--- config.mk ---
export PLATFORM = asap7
export DESIGN_NAME = mem_access_unit_flat
export DESIGN_NICKNAME = d
export VERILOG_FILES = /design/src/rtl/mem_access_unit_if.sv /design/src/rtl/mem_access_unit.sv /design/src/flat_wrapper.sv
export SDC_FILE = /design/constraint.sdc
export NUM_CORES = 1
export LEC_CHECK = 0
export BUFFER_PORTS_ARGS = -buffer_cell BUFx3_ASAP7_75t_R
export CORE_AREA = 1.5 1.5 16.7 16.9
export CORNER = TC
export DETAILED_ROUTE_END_ITERATION = 10
export DIE_AREA = 0 0 18.2 18.4
export GPL_TIMING_DRIVEN = 0
export PLACE_DENSITY = 0.54
export SLEW_MARGIN = 10
export SYNTH_ARGS = -nofsm -noshare
export SYNTH_HDL_FRONTEND = slang
export SYNTH_SLANG_ARGS = --single-unit
--- constraint.sdc ---
# times in ps, capacitances in fF
create_clock -name Clk -period 810 [get_ports Clk]
set_input_delay 40.5 -clock Clk [delete_from_list [all_inputs] [get_ports Clk]]
set_output_delay 40.5 -clock Clk [all_outputs]
set_load 0.5 [all_outputs]
--- src/rtl/mem_access_unit_if.sv ---
// Pipeline request/response and DataMemory port bundle for mem_access_unit.
interface mem_access_unit_if;
   localparam int unsigned ADDR_W = 32;
   localparam int unsigned DATA_W = 32;

   // pipeline request side
   logic              ReqValid;
   logic              ReqRead;
   logic              ReqWrite;
   logic [1:0]        ReqSize;
   logic              ReqUnsigned;
   logic [ADDR_W-1:0] ReqAddr;
   logic [DATA_W-1:0] ReqWData;
   logic              Stall;
   logic              RespValid;
   logic [DATA_W-1:0] RespData;
   logic              Misaligned;

   // DataMemory side
   logic [ADDR_W-1:0] MemAddress;
   logic [DATA_W-1:0] MemWriteData;
   logic              MemWrite;
   logic              MemRead;
   logic [DATA_W-1:0] MemReadData;

   // unit under the pipeline/memory (the access unit itself)
   modport slave (
      input  ReqValid, ReqRead, ReqWrite, ReqSize, ReqUnsigned, ReqAddr, ReqWData,
      input  MemReadData,
      output Stall, RespValid, RespData, Misaligned,
      output MemAddress, MemWriteData, MemWrite, MemRead
   );

   // pipeline plus DataMemory driving the unit
   modport master (
      output ReqValid, ReqRead, ReqWrite, ReqSize, ReqUnsigned, ReqAddr, ReqWData,
      output MemReadData,
      input  Stall, RespValid, RespData, Misaligned,
      input  MemAddress, MemWriteData, MemWrite, MemRead
   );
endinterface

--- src/rtl/mem_access_unit.sv ---
// Memory-stage front end: sub-word loads/stores mapped onto word-wide DataMemory.
module mem_access_unit (
   input  logic              Clk,
   input  logic              Reset_n,
   mem_access_unit_if.slave  bus
);
   localparam int unsigned ADDR_W = 32;
   localparam int unsigned DATA_W = 32;

   localparam logic [0:0] ST_IDLE   = 1'b0;
   localparam logic [0:0] ST_RMW_WR = 1'b1;

   logic [0:0]        state_q, state_d;
   logic              resp_valid_q, resp_valid_d;
   logic [DATA_W-1:0] resp_data_q, resp_data_d;
   logic              misaligned_q, misaligned_d;
   logic [DATA_W-1:0] merge_q, merge_d;

   logic              stall_c, mem_read_c, mem_write_c;
   logic [ADDR_W-1:0] mem_address_c;
   logic [DATA_W-1:0] mem_wdata_c;

   logic [1:0]        lane;
   logic [ADDR_W-1:0] word_addr;
   logic              req_active, req_fault, size_word;
   logic [7:0]        byte_sel;
   logic [15:0]       half_sel;
   logic [DATA_W-1:0] load_ext;
   logic [DATA_W-1:0] merge_word;

   assign lane      = bus.ReqAddr[1:0];
   assign word_addr = {bus.ReqAddr[ADDR_W-1:2], 2'b00};
   assign size_word = (bus.ReqSize == 2'b10);

   // request qualification and alignment fault detection
   always_comb begin
      req_active = bus.ReqValid & (bus.ReqRead | bus.ReqWrite);
      case (bus.ReqSize)
         2'b00:   req_fault = 1'b0;
         2'b01:   req_fault = lane[0];
         2'b10:   req_fault = (lane != 2'b00);
         default: req_fault = 1'b1;
      endcase
   end

   // load lane extraction with sign/zero extension
   always_comb begin
      byte_sel = bus.MemReadData[{lane, 3'b000} +: 8];
      half_sel = bus.MemReadData[{lane[1], 4'b0000} +: 16];
      case (bus.ReqSize)
         2'b00:   load_ext = {{24{byte_sel[7] & ~bus.ReqUnsigned}}, byte_sel};
         2'b01:   load_ext = {{16{half_sel[15] & ~bus.ReqUnsigned}}, half_sel};
         default: load_ext = bus.MemReadData;
      endcase
   end

   // store data merged into the word read back from memory
   always_comb begin
      merge_word = bus.MemReadData;
      if (bus.ReqSize == 2'b00)
         merge_word[{lane, 3'b000} +: 8] = bus.ReqWData[7:0];
      else
         merge_word[{lane[1], 4'b0000} +: 16] = bus.ReqWData[15:0];
   end

   // next state and memory-side control; memory port idles while in reset
   always_comb begin
      state_d       = state_q;
      resp_valid_d  = 1'b0;
      resp_data_d   = resp_data_q;
      misaligned_d  = 1'b0;
      merge_d       = merge_q;
      stall_c       = 1'b0;
      mem_read_c    = 1'b0;
      mem_write_c   = 1'b0;
      mem_address_c = '0;
      mem_wdata_c   = '0;
      if (Reset_n) begin
         case (state_q)
            ST_IDLE: begin
               if (req_active && req_fault) begin
                  misaligned_d = 1'b1;
               end else if (req_active && bus.ReqWrite) begin
                  mem_address_c = word_addr;
                  if (size_word) begin
                     mem_write_c = 1'b1;
                     mem_wdata_c = bus.ReqWData;
                  end else begin
                     mem_read_c = 1'b1;
                     stall_c    = 1'b1;
                     merge_d    = merge_word;
                     state_d    = ST_RMW_WR;
                  end
               end else if (req_active) begin
                  mem_address_c = word_addr;
                  mem_read_c    = 1'b1;
                  resp_valid_d  = 1'b1;
                  resp_data_d   = load_ext;
               end
            end
            ST_RMW_WR: begin
               // request is held stable upstream; only the write half is issued
               mem_address_c = word_addr;
               mem_write_c   = 1'b1;
               mem_wdata_c   = merge_q;
               state_d       = ST_IDLE;
            end
            default: state_d = ST_IDLE;
         endcase
      end
   end

   // state, response and merge registers
   always_ff @(posedge Clk or negedge Reset_n) begin
      if (!Reset_n) begin
         state_q      <= ST_IDLE;
         resp_valid_q <= 1'b0;
         resp_data_q  <= '0;
         misaligned_q <= 1'b0;
         merge_q      <= '0;
      end else begin
         state_q      <= state_d;
         resp_valid_q <= resp_valid_d;
         resp_data_q  <= resp_data_d;
         misaligned_q <= misaligned_d;
         merge_q      <= merge_d;
      end
   end

   assign bus.Stall        = stall_c;
   assign bus.RespValid    = resp_valid_q;
   assign bus.RespData     = resp_data_q;
   assign bus.Misaligned   = misaligned_q;
   assign bus.MemAddress   = mem_address_c;
   assign bus.MemWriteData = mem_wdata_c;
   assign bus.MemWrite     = mem_write_c;
   assign bus.MemRead      = mem_read_c;
endmodule

--- src/flat_wrapper.sv ---
// flat-port wrapper written by rule: the top's interface ports become plain ports
module mem_access_unit_flat 
  (Clk, Reset_n, bus_ReqValid, bus_ReqRead, bus_ReqWrite, bus_ReqSize, bus_ReqUnsigned, bus_ReqAddr, bus_ReqWData, bus_MemReadData, bus_Stall, bus_RespValid, bus_RespData, bus_Misaligned, bus_MemAddress, bus_MemWriteData, bus_MemWrite, bus_MemRead);
  mem_access_unit_if bus_i ();
  input  logic Clk;
  input  logic Reset_n;
  input wire logic [$bits(bus_i.ReqValid)-1:0] bus_ReqValid;
  input wire logic [$bits(bus_i.ReqRead)-1:0] bus_ReqRead;
  input wire logic [$bits(bus_i.ReqWrite)-1:0] bus_ReqWrite;
  input wire logic [$bits(bus_i.ReqSize)-1:0] bus_ReqSize;
  input wire logic [$bits(bus_i.ReqUnsigned)-1:0] bus_ReqUnsigned;
  input wire logic [$bits(bus_i.ReqAddr)-1:0] bus_ReqAddr;
  input wire logic [$bits(bus_i.ReqWData)-1:0] bus_ReqWData;
  input wire logic [$bits(bus_i.MemReadData)-1:0] bus_MemReadData;
  output wire logic [$bits(bus_i.Stall)-1:0] bus_Stall;
  output wire logic [$bits(bus_i.RespValid)-1:0] bus_RespValid;
  output wire logic [$bits(bus_i.RespData)-1:0] bus_RespData;
  output wire logic [$bits(bus_i.Misaligned)-1:0] bus_Misaligned;
  output wire logic [$bits(bus_i.MemAddress)-1:0] bus_MemAddress;
  output wire logic [$bits(bus_i.MemWriteData)-1:0] bus_MemWriteData;
  output wire logic [$bits(bus_i.MemWrite)-1:0] bus_MemWrite;
  output wire logic [$bits(bus_i.MemRead)-1:0] bus_MemRead;
  assign bus_i.ReqValid = bus_ReqValid;
  assign bus_i.ReqRead = bus_ReqRead;
  assign bus_i.ReqWrite = bus_ReqWrite;
  assign bus_i.ReqSize = bus_ReqSize;
  assign bus_i.ReqUnsigned = bus_ReqUnsigned;
  assign bus_i.ReqAddr = bus_ReqAddr;
  assign bus_i.ReqWData = bus_ReqWData;
  assign bus_i.MemReadData = bus_MemReadData;
  assign bus_Stall = bus_i.Stall;
  assign bus_RespValid = bus_i.RespValid;
  assign bus_RespData = bus_i.RespData;
  assign bus_Misaligned = bus_i.Misaligned;
  assign bus_MemAddress = bus_i.MemAddress;
  assign bus_MemWriteData = bus_i.MemWriteData;
  assign bus_MemWrite = bus_i.MemWrite;
  assign bus_MemRead = bus_i.MemRead;
  mem_access_unit u_core (.Clk(Clk), .Reset_n(Reset_n), .bus(bus_i));
endmodule
==> impl_metrics.csv, run 1 <==
group,metric,value,unit
run_status,status,"finished, final reports clean",
clocking,h-tree-depth,3,
setup_path,ff2ff_path_depth,8,
clocking,clk_pin_slew_worst_paths,23,ps
sta,slew_viol_final,0,
clocking,post-cts-setup-buffers,0,
sta,worst-slew-pin-transition,241.7,ps
synthesis,synth_cells,508,
hold_path,min_path_cells,3,
place,port_buffers,200,
setup_path,path_max_fanout,72,
clocking,insertion_delay,63,ps
pwr,power_density,3484,nW/um2
pwr,cellLeakagePower,82.20,nW
hold_path,hp-class,"in -> reg",
place,hpwlAfterDp,1934,um
global_route,grt_first_pass_wirelength,3400,um
detailed_routing,drc,0,
sta,rsz0062_at_grt,"no",
clocking,cts_buffers,9,
setup_path,cp_data_arrival_time,369,ps
sta,fmax,2443,MHz
detailed_routing,via_per_inst,6.891,
synthesis,netlist_area,67.68,um2
synthesis,yosysUniqueCellTypes,32,
floorplan,design.die.area,334.9,um2
floorplan,io_pins,205,
synthesis,ys_ff_latch,67,
finish,fin_area,94.33,um2
detailed_routing,wire_per_inst,2.522,um
clocking,clkSinkCount,67,
sta,skew,2.942,ps
finish,nNetsFinal,906,
setup_path,critical_path_class,"in -> out",
global_route,busiest_layer,"M2",
sta,setup_viol_count_final,0,
synthesis,syn_area_per_cell,0.1332,um2
sta,report.final.hold_viol_count,0,
sta,layout_min_cycle_time,409.4,ps
hold_path,holdPathEnd,"u_core.bus.Misaligned",
global_route,grt_util_m3,14.93,%
global_route,grt_max_degree,73,
setup_path,setup.worst_path.end_class,"primary output",
clocking,post_cts_resized,0,
detailed_routing,wl,2318,um
place,gp_congestion,0.5770,
global_route,global_route.usage.m4,3.527,%
sta,fin_setup_tns,0,ps
setup_path,critPathRequiredTime,770,ps
setup_path,worst_r2r_endpoint,"u_core.merge_q[26]",
floorplan,start_util,29.50,%
detailed_routing,antenna_left,0,
pwr,vdd_drop_max,0.8184,mV
clocking,cts_tree,"done",
global_route,grt_usage,8.146,%
detailed_routing,drtIter0Drc,157,
floorplan,die_h,18.40,um
sta,relSlewSlack,24.46,%
floorplan,die_x,18.20,um
floorplan,core-area,229.4,um2
detailed_routing,via_count,6333,
setup_path,setup.worst_path.start,"Reset_n",
setup_path,r2r_setup_slack,499,ps
finish,final_layout_size_suffix_gt1_share,50.93,%
floorplan,rows,56,
flow_run,cap_violations,0,
finish,n_antenna_cell,0,
pwr,power,0.3287,mW
global_route,grt_util_m2,18.71,%
finish,syn2layout_area_growth,39.38,%
global_route,grt_remaining_overflow,0,
sta,period_share,50.54,%
hold_path,hold_start,"bus_ReqRead",
synthesis,seq_area_frac_synth,37.53,%
clocking,root_buffer,"BUFx4",
setup_path,cp-start-kind,"input pin",
sta,whs,1.996,ps
global_route,grt_pass1_vias,5919,
setup_path,r2r_start,"u_core.state_q",
detailed_routing,drt_pass1_iterations,5,
synthesis,synth_warnings,1,
clocking,cts.path.max_buffers,2,
place,dpl_cell_area,91.37,um2
[state kept, by name, summed over array words and instances (netlist names)]
name and cells:
u_core.bus.RespData 32, u_core.merge_q 32, u_core.bus.Misaligned 1, u_core.bus.RespValid 1
u_core.state_q 1
[kinds of logic (layout without fill, tap and decap cells)]
group,count (synthesis),after routing,synth area share (%)
AO/OA/AOI/OAI,186,186,33.82
AND/OR/NAND/NOR,139,139,18.27
buffers and inverters,114,346,10.25
flip-flops,67,67,37.53
other,2,69,0.1293
[layer usage]
metal | wire, um | vias to the layer above
M6 | 0 | 0
M1 | - | 2288
M2 | 861 | 3409
M5 | 140 | 0
M4 | 302 | 128
M3 | 1014 | 508
M7 | 0 | -
[cell usage after synthesis (all sizes together)]
cell type	n	area share, %
OAI21	6	1.0
AO21	16	2.1
OR3	2	0.26
AOI21	18	3.1
OA21	33	5.0
OR4	3	0.45
AO32	8	1.4
AO221	22	4.7
TIELO	1	0.065
OA22	1	0.22
AOI211	1	0.26
INV	67	4.4
AND2	44	5.7
NOR2	6	0.78
NAND2	67	8.7
TIEHI	1	0.065
DFFASRHQN	67	38
AOI22	24	5.2
AO22	1	0.19
NOR3	1	0.24
OA211	48	8.3
AND3	12	1.6
AOI221	8	2.4
BUF	47	5.8
OR2	4	0.65
[final cells by class]
type                       instances  area (um2)
fill                            1187       135.1
tap                              112       3.266
multi-input combinational        325       35.25
sequential                        67       25.40
timing repair buffer             216       18.66
buffer                            47       3.937
clock buffer                      10      0.9914
clock inverter                     6      0.8019
tie                               69       3.018
inverter                          67       3.003
[worst max-delay path: stages]
cell and delay, ps:
BUFx3 79, NAND2x1 36, OR4x1 54, OR2x2 37
INVx2 19, BUFx4f 28, BUFx4f 27, BUFx3 20
[cell usage in the layout, fill, tap and decap left out, types with 2 or more instances in the layout]
cell type,count
BUFx2,53
OA211x2,48
NAND2x1,67
INVx1,65
AO32x1,8
OA21x2,33
AO221x1,22
AND3x1,12
AOI221x1,8
OAI21x1,6
AO21x1,16
OR2x2,3
INVx5,3
TIEHIx1,67
NOR2x1,6
TIELOx1,2
OR3x1,2
AND2x2,44
BUFx4,9
AOI22x1,24
OR4x1,3
BUFx3,205
AOI21x1,18
BUFx4f,4
DFFASRHQNx1,67
[where the power goes]
part	internal, mW	switching, mW	total, mW	leakage (nW)
clock	0.0256	0.0404	0.0660	1.87
sequential	0.131	0.0217	0.153	12.4
combinational	0.0622	0.0476	0.110	67.9
total	0.219	0.110	0.329	82.2
[through the flow]
step	instances	util, %	worst slack [ps]
2_1_floorplan	575	-	527.3
3_3_place_gp	887	39.83	399.4
3_5_place_dp	887	39.83	398.4
4_1_cts	919	41.12	397.2
5_1_grt	919	41.12	381.7
6_report	919	41.12	400.6
[what timing repair did]
action | 4_1_cts | 5_1_grt
setup endpoints to repair | 0 | 0
hold endpoints to repair | 16 | 0
hold buffers | 16 | 0
[worst max path at each step]
| stage | to |
|---|---|
| 3_3_place_gp | bus_Stall |
| 5_1_grt | bus_Stall |
| 2_1_floorplan | bus_MemWriteData[10] |
| 3_5_place_dp | bus_Stall |
| 4_1_cts | bus_Stall |
| 6_report | bus_Stall |
(Power assumes the default switching activity.)
==> inputs of run 2 (changes only) <==
Settings changed: ABC_AREA set to 1, CORE_AREA 1.5 1.5 16.7 16.9 to 1.5 1.5 19.6 19.8, DIE_AREA 0 0 18.2 18.4 to 0 0 21.1 21.3, PLACE_DENSITY 0.54 to 0.53.
Clock period 810 ps to 370 ps, I/O delays scaled along.
==> impl_metrics.csv, run 2 <==
group,metric,value,unit
clocking,insertion_delay,63,ps
clocking,cts.path.max_buffers,2,
synthesis,yosys.area.top_type,"DFFASRHQNx1",
place,gp_congestion,0.5828,
place,hpwlAfterDp,2609,um
sta,report.final.hold_viol_count,0,
sta,setup_viol_count_final,0,
synthesis,yosysTopAreaCellShare,26.23,%
clocking,cts_buffers,9,
detailed_routing,wire_per_inst,2.481,um
finish,instances_no_fill,1314,
setup_path,r2r_setup_slack,81,ps
floorplan,start_util,29.68,%
clocking,h-tree-depth,3,
hold_path,hold_start,"bus_ReqWData[14]",
setup_path,path_max_fanout,10,
floorplan,rows,67,
detailed_routing,via_per_inst,6.616,
hold_path,holdPathEnd,"u_core.merge_q[14]",
setup_path,cp-start-kind,"flip-flop",
pwr,cellLeakagePower,96.94,nW
global_route,grt_first_pass_wirelength,4819,um
finish,final_cell_mix,"BUFx3, INVx1, AOI21x1, NOR2x1, BUFx2",
finish,n_antenna_cell,0,
pwr,power_density,6814,nW/um2
clocking,post_cts_resized,0,
detailed_routing,wl,3260,um
setup_path,setup.worst_path.end_class,"primary output",
detailed_routing,drc,0,
setup_path,critPathRequiredTime,352,ps
synthesis,yosysUniqueCellTypes,27,
setup_path,worst_r2r_endpoint,"u_core.merge_q[13]",
global_route,grt_remaining_overflow,0,
sta,slew_viol_final,0,
synthesis,seq_area_frac_synth,26.23,%
synthesis,yosysMostFrequentCell,"INVx1",
setup_path,ff2ff_path_depth,6,
setup_path,critical_path_class,"reg -> out",
sta,fin_setup_tns,0,ps
detailed_routing,drt_pass1_iterations,2,
place,place_inst,1252,
synthesis,synth_cells,851,
detailed_routing,drtIter0Drc,106,
sta,rsz0062_at_grt,"no",
synthesis,synth.area.top_cells,"DFFASRHQNx1, AOI21x1, NOR2x1, AO21x1, INVx1",
synthesis,ys_ff_latch,67,
clocking,cts_tree,"done",
synthesis,netlist_area,96.84,um2
finish,nNetsFinal,1279,
synthesis,synth_ff_type,"DFFASRHQNx1",
sta,relSlewSlack,43.20,%
hold_path,min_path_cells,5,
synthesis,syn_area_per_cell,0.1138,um2
detailed_routing,via_count,8694,
floorplan,io_pins,205,
finish,final_layout_size_suffix_gt1_share,36.19,%
synthesis,ys_async_sr_fraction,100.0,%
sta,fmax,2884,MHz
floorplan,die_x,21.10,um
pwr,vdd_drop_max,2.134,mV
global_route,grt_usage,8.644,%
sta,skew,3.292,ps
setup_path,r2r_start,"u_core.state_q",
setup_path,cp_data_arrival_time,328,ps
finish,utilization,38.78,%
synthesis,synthTopCellsByCount,"INVx1, AOI21x1, NOR2x1",
floorplan,die_h,21.30,um
hold_path,hp-class,"in -> reg",
sta,layout_min_cycle_time,346.8,ps
finish,syn2layout_area_growth,30.65,%
run_status,status,"finished, final reports clean",
global_route,grt_pass1_vias,7769,
global_route,grt_max_degree,38,
floorplan,core-area,326.3,um2
clocking,clk_pin_slew_worst_paths,24,ps
synthesis,synth_warnings,1,
place,port_buffers,200,
clocking,clkSinkCount,67,
finish,layout_commonest_cell,"BUFx3",
sta,period_share,93.73,%
detailed_routing,antenna_left,0,
sta,worst-slew-pin-transition,181.8,ps
floorplan,design.die.area,449.4,um2
flow_run,cap_violations,0,
clocking,root_buffer,"BUFx4",
[run 2: logic make-up after synthesis]
logic type | count (synthesis) | share of synthesized area [%]
AOI/OAI and AO/OA | 338 | 40.29
buffers and inverters | 212 | 12.04
DFF | 67 | 26.23
other | 2 | 0.09033
and+or+nand+nor | 232 | 21.35
[run 2: where the power goes]
group          leakage [nW]  internal [mW]  switching (mW)
sequential             11.8          0.268          0.0206
clock                  2.54         0.0933          0.0842
combinational          82.6          0.174           0.222
total                  96.9          0.535           0.327
[run 2: through the flow]
step	area, um2	hold WS, ps	total power, mW	setup slack (ps)
after floorplan	99.77	-2.663	0.5587	116.0
after global placement	121.2	62.22	0.6820	-7.958
after detailed placement	121.2	62.78	0.6845	-10.19
after CTS	126.3	0.07119	0.8680	16.08
after global routing	126.5	0.06317	0.8988	5.410
final	126.5	1.536	0.8622	23.21
[run 2: per-layer routing]
layer  track usage [%]  part of all wire (%)  routed length, um  vias to the layer above
M7                   0                     0                  0                        -
M6                   0                     0                  0                        0
M5               2.008                   3.2                104                        0
M4               3.001                    11                350                       75
M3               16.20                    44               1450                      562
M2               20.99                    42               1354                     4724
M1                   -                     -                  -                     3333
[run 2: critical path, cell delays in order, from the launching register on]
cell and delay, ps:
DFFASRHQNx1 71, AND2x2 33, AND2x2 29, NAND2x1 26, INVx1 34, BUFx3 44, BUFx3 26
[run 2: area by class of cell]
cell class	count	area, um2
inverters	144	6.357
repair buffers	246	20.85
tie cells	69	3.018
clock inverters	2	0.1750
clock buffers	14	1.823
multi-input cells	570	59.69
well taps	134	3.907
flip-flops and latches	67	25.40
plain buffers	68	5.307
fillers	1759	199.7
[run 2: worst max path at each step]
stage / depth (start not counted) / endpoint / slack, ps / from
global route: 6 / bus_Stall / 5 / u_core.state_q
floorplan: 6 / u_core.merge_q[0] / 116 / u_core.state_q
CTS: 6 / bus_Stall / 16 / u_core.state_q
finish: 6 / bus_Stall / 23 / u_core.state_q
detailed placement: 7 / u_core.merge_q[12] / -10 / Reset_n
global placement: 7 / u_core.merge_q[12] / -8 / Reset_n
[run 2: timing repair]
item | 4_1_cts | 5_1_grt
endpoints found under the hold margin | 82 | 3
setup buffers | 0 | 0
hold buffers | 43 | 3
==> inputs of run 3 (changes only) <==
Settings changed: GPL_TIMING_DRIVEN 0 to not set, PLACE_DENSITY 0.53 to 0.52, REMOVE_ABC_BUFFERS set to 1.
Clock period 370 ps to 380 ps, I/O delays scaled along.
==> impl_metrics.csv, run 3 (same netlist as run 2, synthesis figures left out) <==
group,metric,value,unit
setup_path,worstPathCellList,"BUFx6f -> NOR2x1 -> AO21x1 -> AOI211x1 -> BUFx3",
detailed_routing,wl_m3,1342,um
finish,utilization,38.15,%
sta,period_share,96.24,%
setup_path,critPathBufInv,2,
run_status,status,"finished, final reports clean",
place,port_buffers,202,
clocking,cts_buffers,9,
global_route,grt_pass1_vias,7580,
detailed_routing,drt-m2-wl,1269,um
detailed_routing,drt_pass1_iterations,4,
detailed_routing,drtIter0Drc,172,
sta,worst-slew-pin-transition,183.6,ps
sta,rsz0062_at_grt,"no",
place,gp_congestion,0.5459,
detailed_routing,wl_m4,333,um
floorplan,start_util,29.68,%
floorplan,die_x,21.10,um
hold_path,hp-class,"in -> reg",
detailed_routing,drc,0,
pwr,cellLeakagePower,94.74,nW
global_route,grt_remaining_overflow,0,
sta,skew,4.885,ps
setup_path,cp-start-kind,"flip-flop",
sta,setup_viol_count_final,0,
global_route,grt_max_degree,64,
finish,fin_area,124.5,um2
pwr,power,0.8359,mW
detailed_routing,via_count,8443,
finish,layout_commonest_cell,"BUFx3",
place,hpwlAfterDp,2304,um
clocking,h-tree-depth,3,
clocking,cts.path.max_buffers,2,
global_route,grt_first_pass_wirelength,4557,um
clocking,post-cts-setup-buffers,0,
sta,report.final.hold_viol_count,0,
finish,n_antenna_cell,0,
setup_path,setup.worst_path.end_class,"primary output",
finish,final_cell_mix,"BUFx3, INVx1, AOI21x1, NOR2x1, AO21x1",
flow_run,cap_violations,0,
clocking,root_buffer,"BUFx4",
setup_path,crit_family,"flip-flops",
sta,fin_setup_tns,0,ps
place,place_inst,1210,
detailed_routing,antenna_left,0,
sta,relSlewSlack,42.63,%
pwr,power_density,6715,nW/um2
detailed_routing,wl,3019,um
global_route,grt_usage,8.047,%
setup_path,critPathRequiredTime,361,ps
finish,nNetsFinal,1244,
setup_path,path_max_fanout,63,
clocking,cts_tree,"done",
sta,slew_viol_final,0,
floorplan,core-area,326.3,um2
finish,syn2layout_area_growth,28.55,%
clocking,post_cts_resized,0,
floorplan,io_pins,205,
finish,final_layout_size_suffix_gt1_share,34.50,%
setup_path,slowest_delay,81,ps
floorplan,die_h,21.30,um
detailed_routing,via_per_inst,6.601,
floorplan,design.die.area,449.4,um2
setup_path,r2r_setup_slack,84,ps
finish,instances_no_fill,1279,
pwr,vdd_drop_max,1.761,mV
sta,layout_min_cycle_time,365.7,ps
setup_path,cp_data_arrival_time,347,ps
detailed_routing,wire_per_inst,2.360,um
setup_path,critical_path_class,"reg -> out",
clocking,clkSinkCount,67,
place,dpl_cell_area,118.6,um2
setup_path,cp_slowest_cell,"DFFASRHQNx1",
sta,fmax,2735,MHz
clocking,insertion_delay,65,ps
clocking,clk_pin_slew_worst_paths,25,ps
floorplan,rows,67,
[run 3: changes by cell type in the layout (fill, tap and decap cells not counted), sizes merged]
cell | previous run | this run
BUF | 328 | 293
[run 3: final timing paths]
check / start / end / cells past startpoint
min in group asynchronous: Reset_n / u_core.merge_q[16] / 4
max in group asynchronous: Reset_n / u_core.bus.RespData[5] / 5
max: u_core.state_q / bus_MemWriteData[12] / 5
min reg2reg: u_core.bus.RespData[17] / u_core.bus.RespData[17] / 3
min: bus_ReqSize[0] / u_core.bus.Misaligned / 4
max reg2reg: u_core.state_q / u_core.bus.RespData[25] / 6
[run 3: power breakdown]
group,internal [mW],leakage (nW),switching [mW]
sequential,0.261,11.8,0.0199
combinational,0.168,80.3,0.212
clock,0.0949,2.63,0.0806
[run 3: worst reg2reg max path, stage delays in order, from the launching register on]
cell,delay [ps]
DFFASRHQNx1,83
AND2x2,37
AND2x2,27
NAND2x1,17
BUFx6f,41
NOR2x1,57
AOI21x1,15
[run 3: layer usage]
metal  up-vias  GRT usage, %  part of all wire (%)
M3         476         15.02                    44
M7           -             0                     0
M4          74         3.188                    11
M2        4630         19.68                    42
M6           0             0                     0
M5           0         1.386                   2.4
M1        3263             -                     -
[run 3: per-stage QoR]
stage	hold slack, ps	setup slack (ps)
floorplan	-2.163	-437.2
global placement	55.88	83.81
detailed placement	55.58	78.56
CTS	4.449	18.21
global route	5.251	4.910
finish	7.415	14.31
[run 3: final cells by class]
cell class | count | area, um2
clock buffer | 14 | 1.881
clock inverter | 2 | 0.1458
fill | 1770 | 201.8
inverter | 144 | 6.401
multi-input combinational | 570 | 59.69
sequential | 67 | 25.40
tap | 134 | 3.907
tie | 69 | 3.018
timing repair buffer | 279 | 24.04
[run 3: repair_timing]
| item | 4_1_cts | 5_1_grt |
|---|---|---|
| hold buffers | 53 | 0 |
| hold endpoints to repair | 76 | 0 |
| setup endpoints to repair | 0 | 0 |
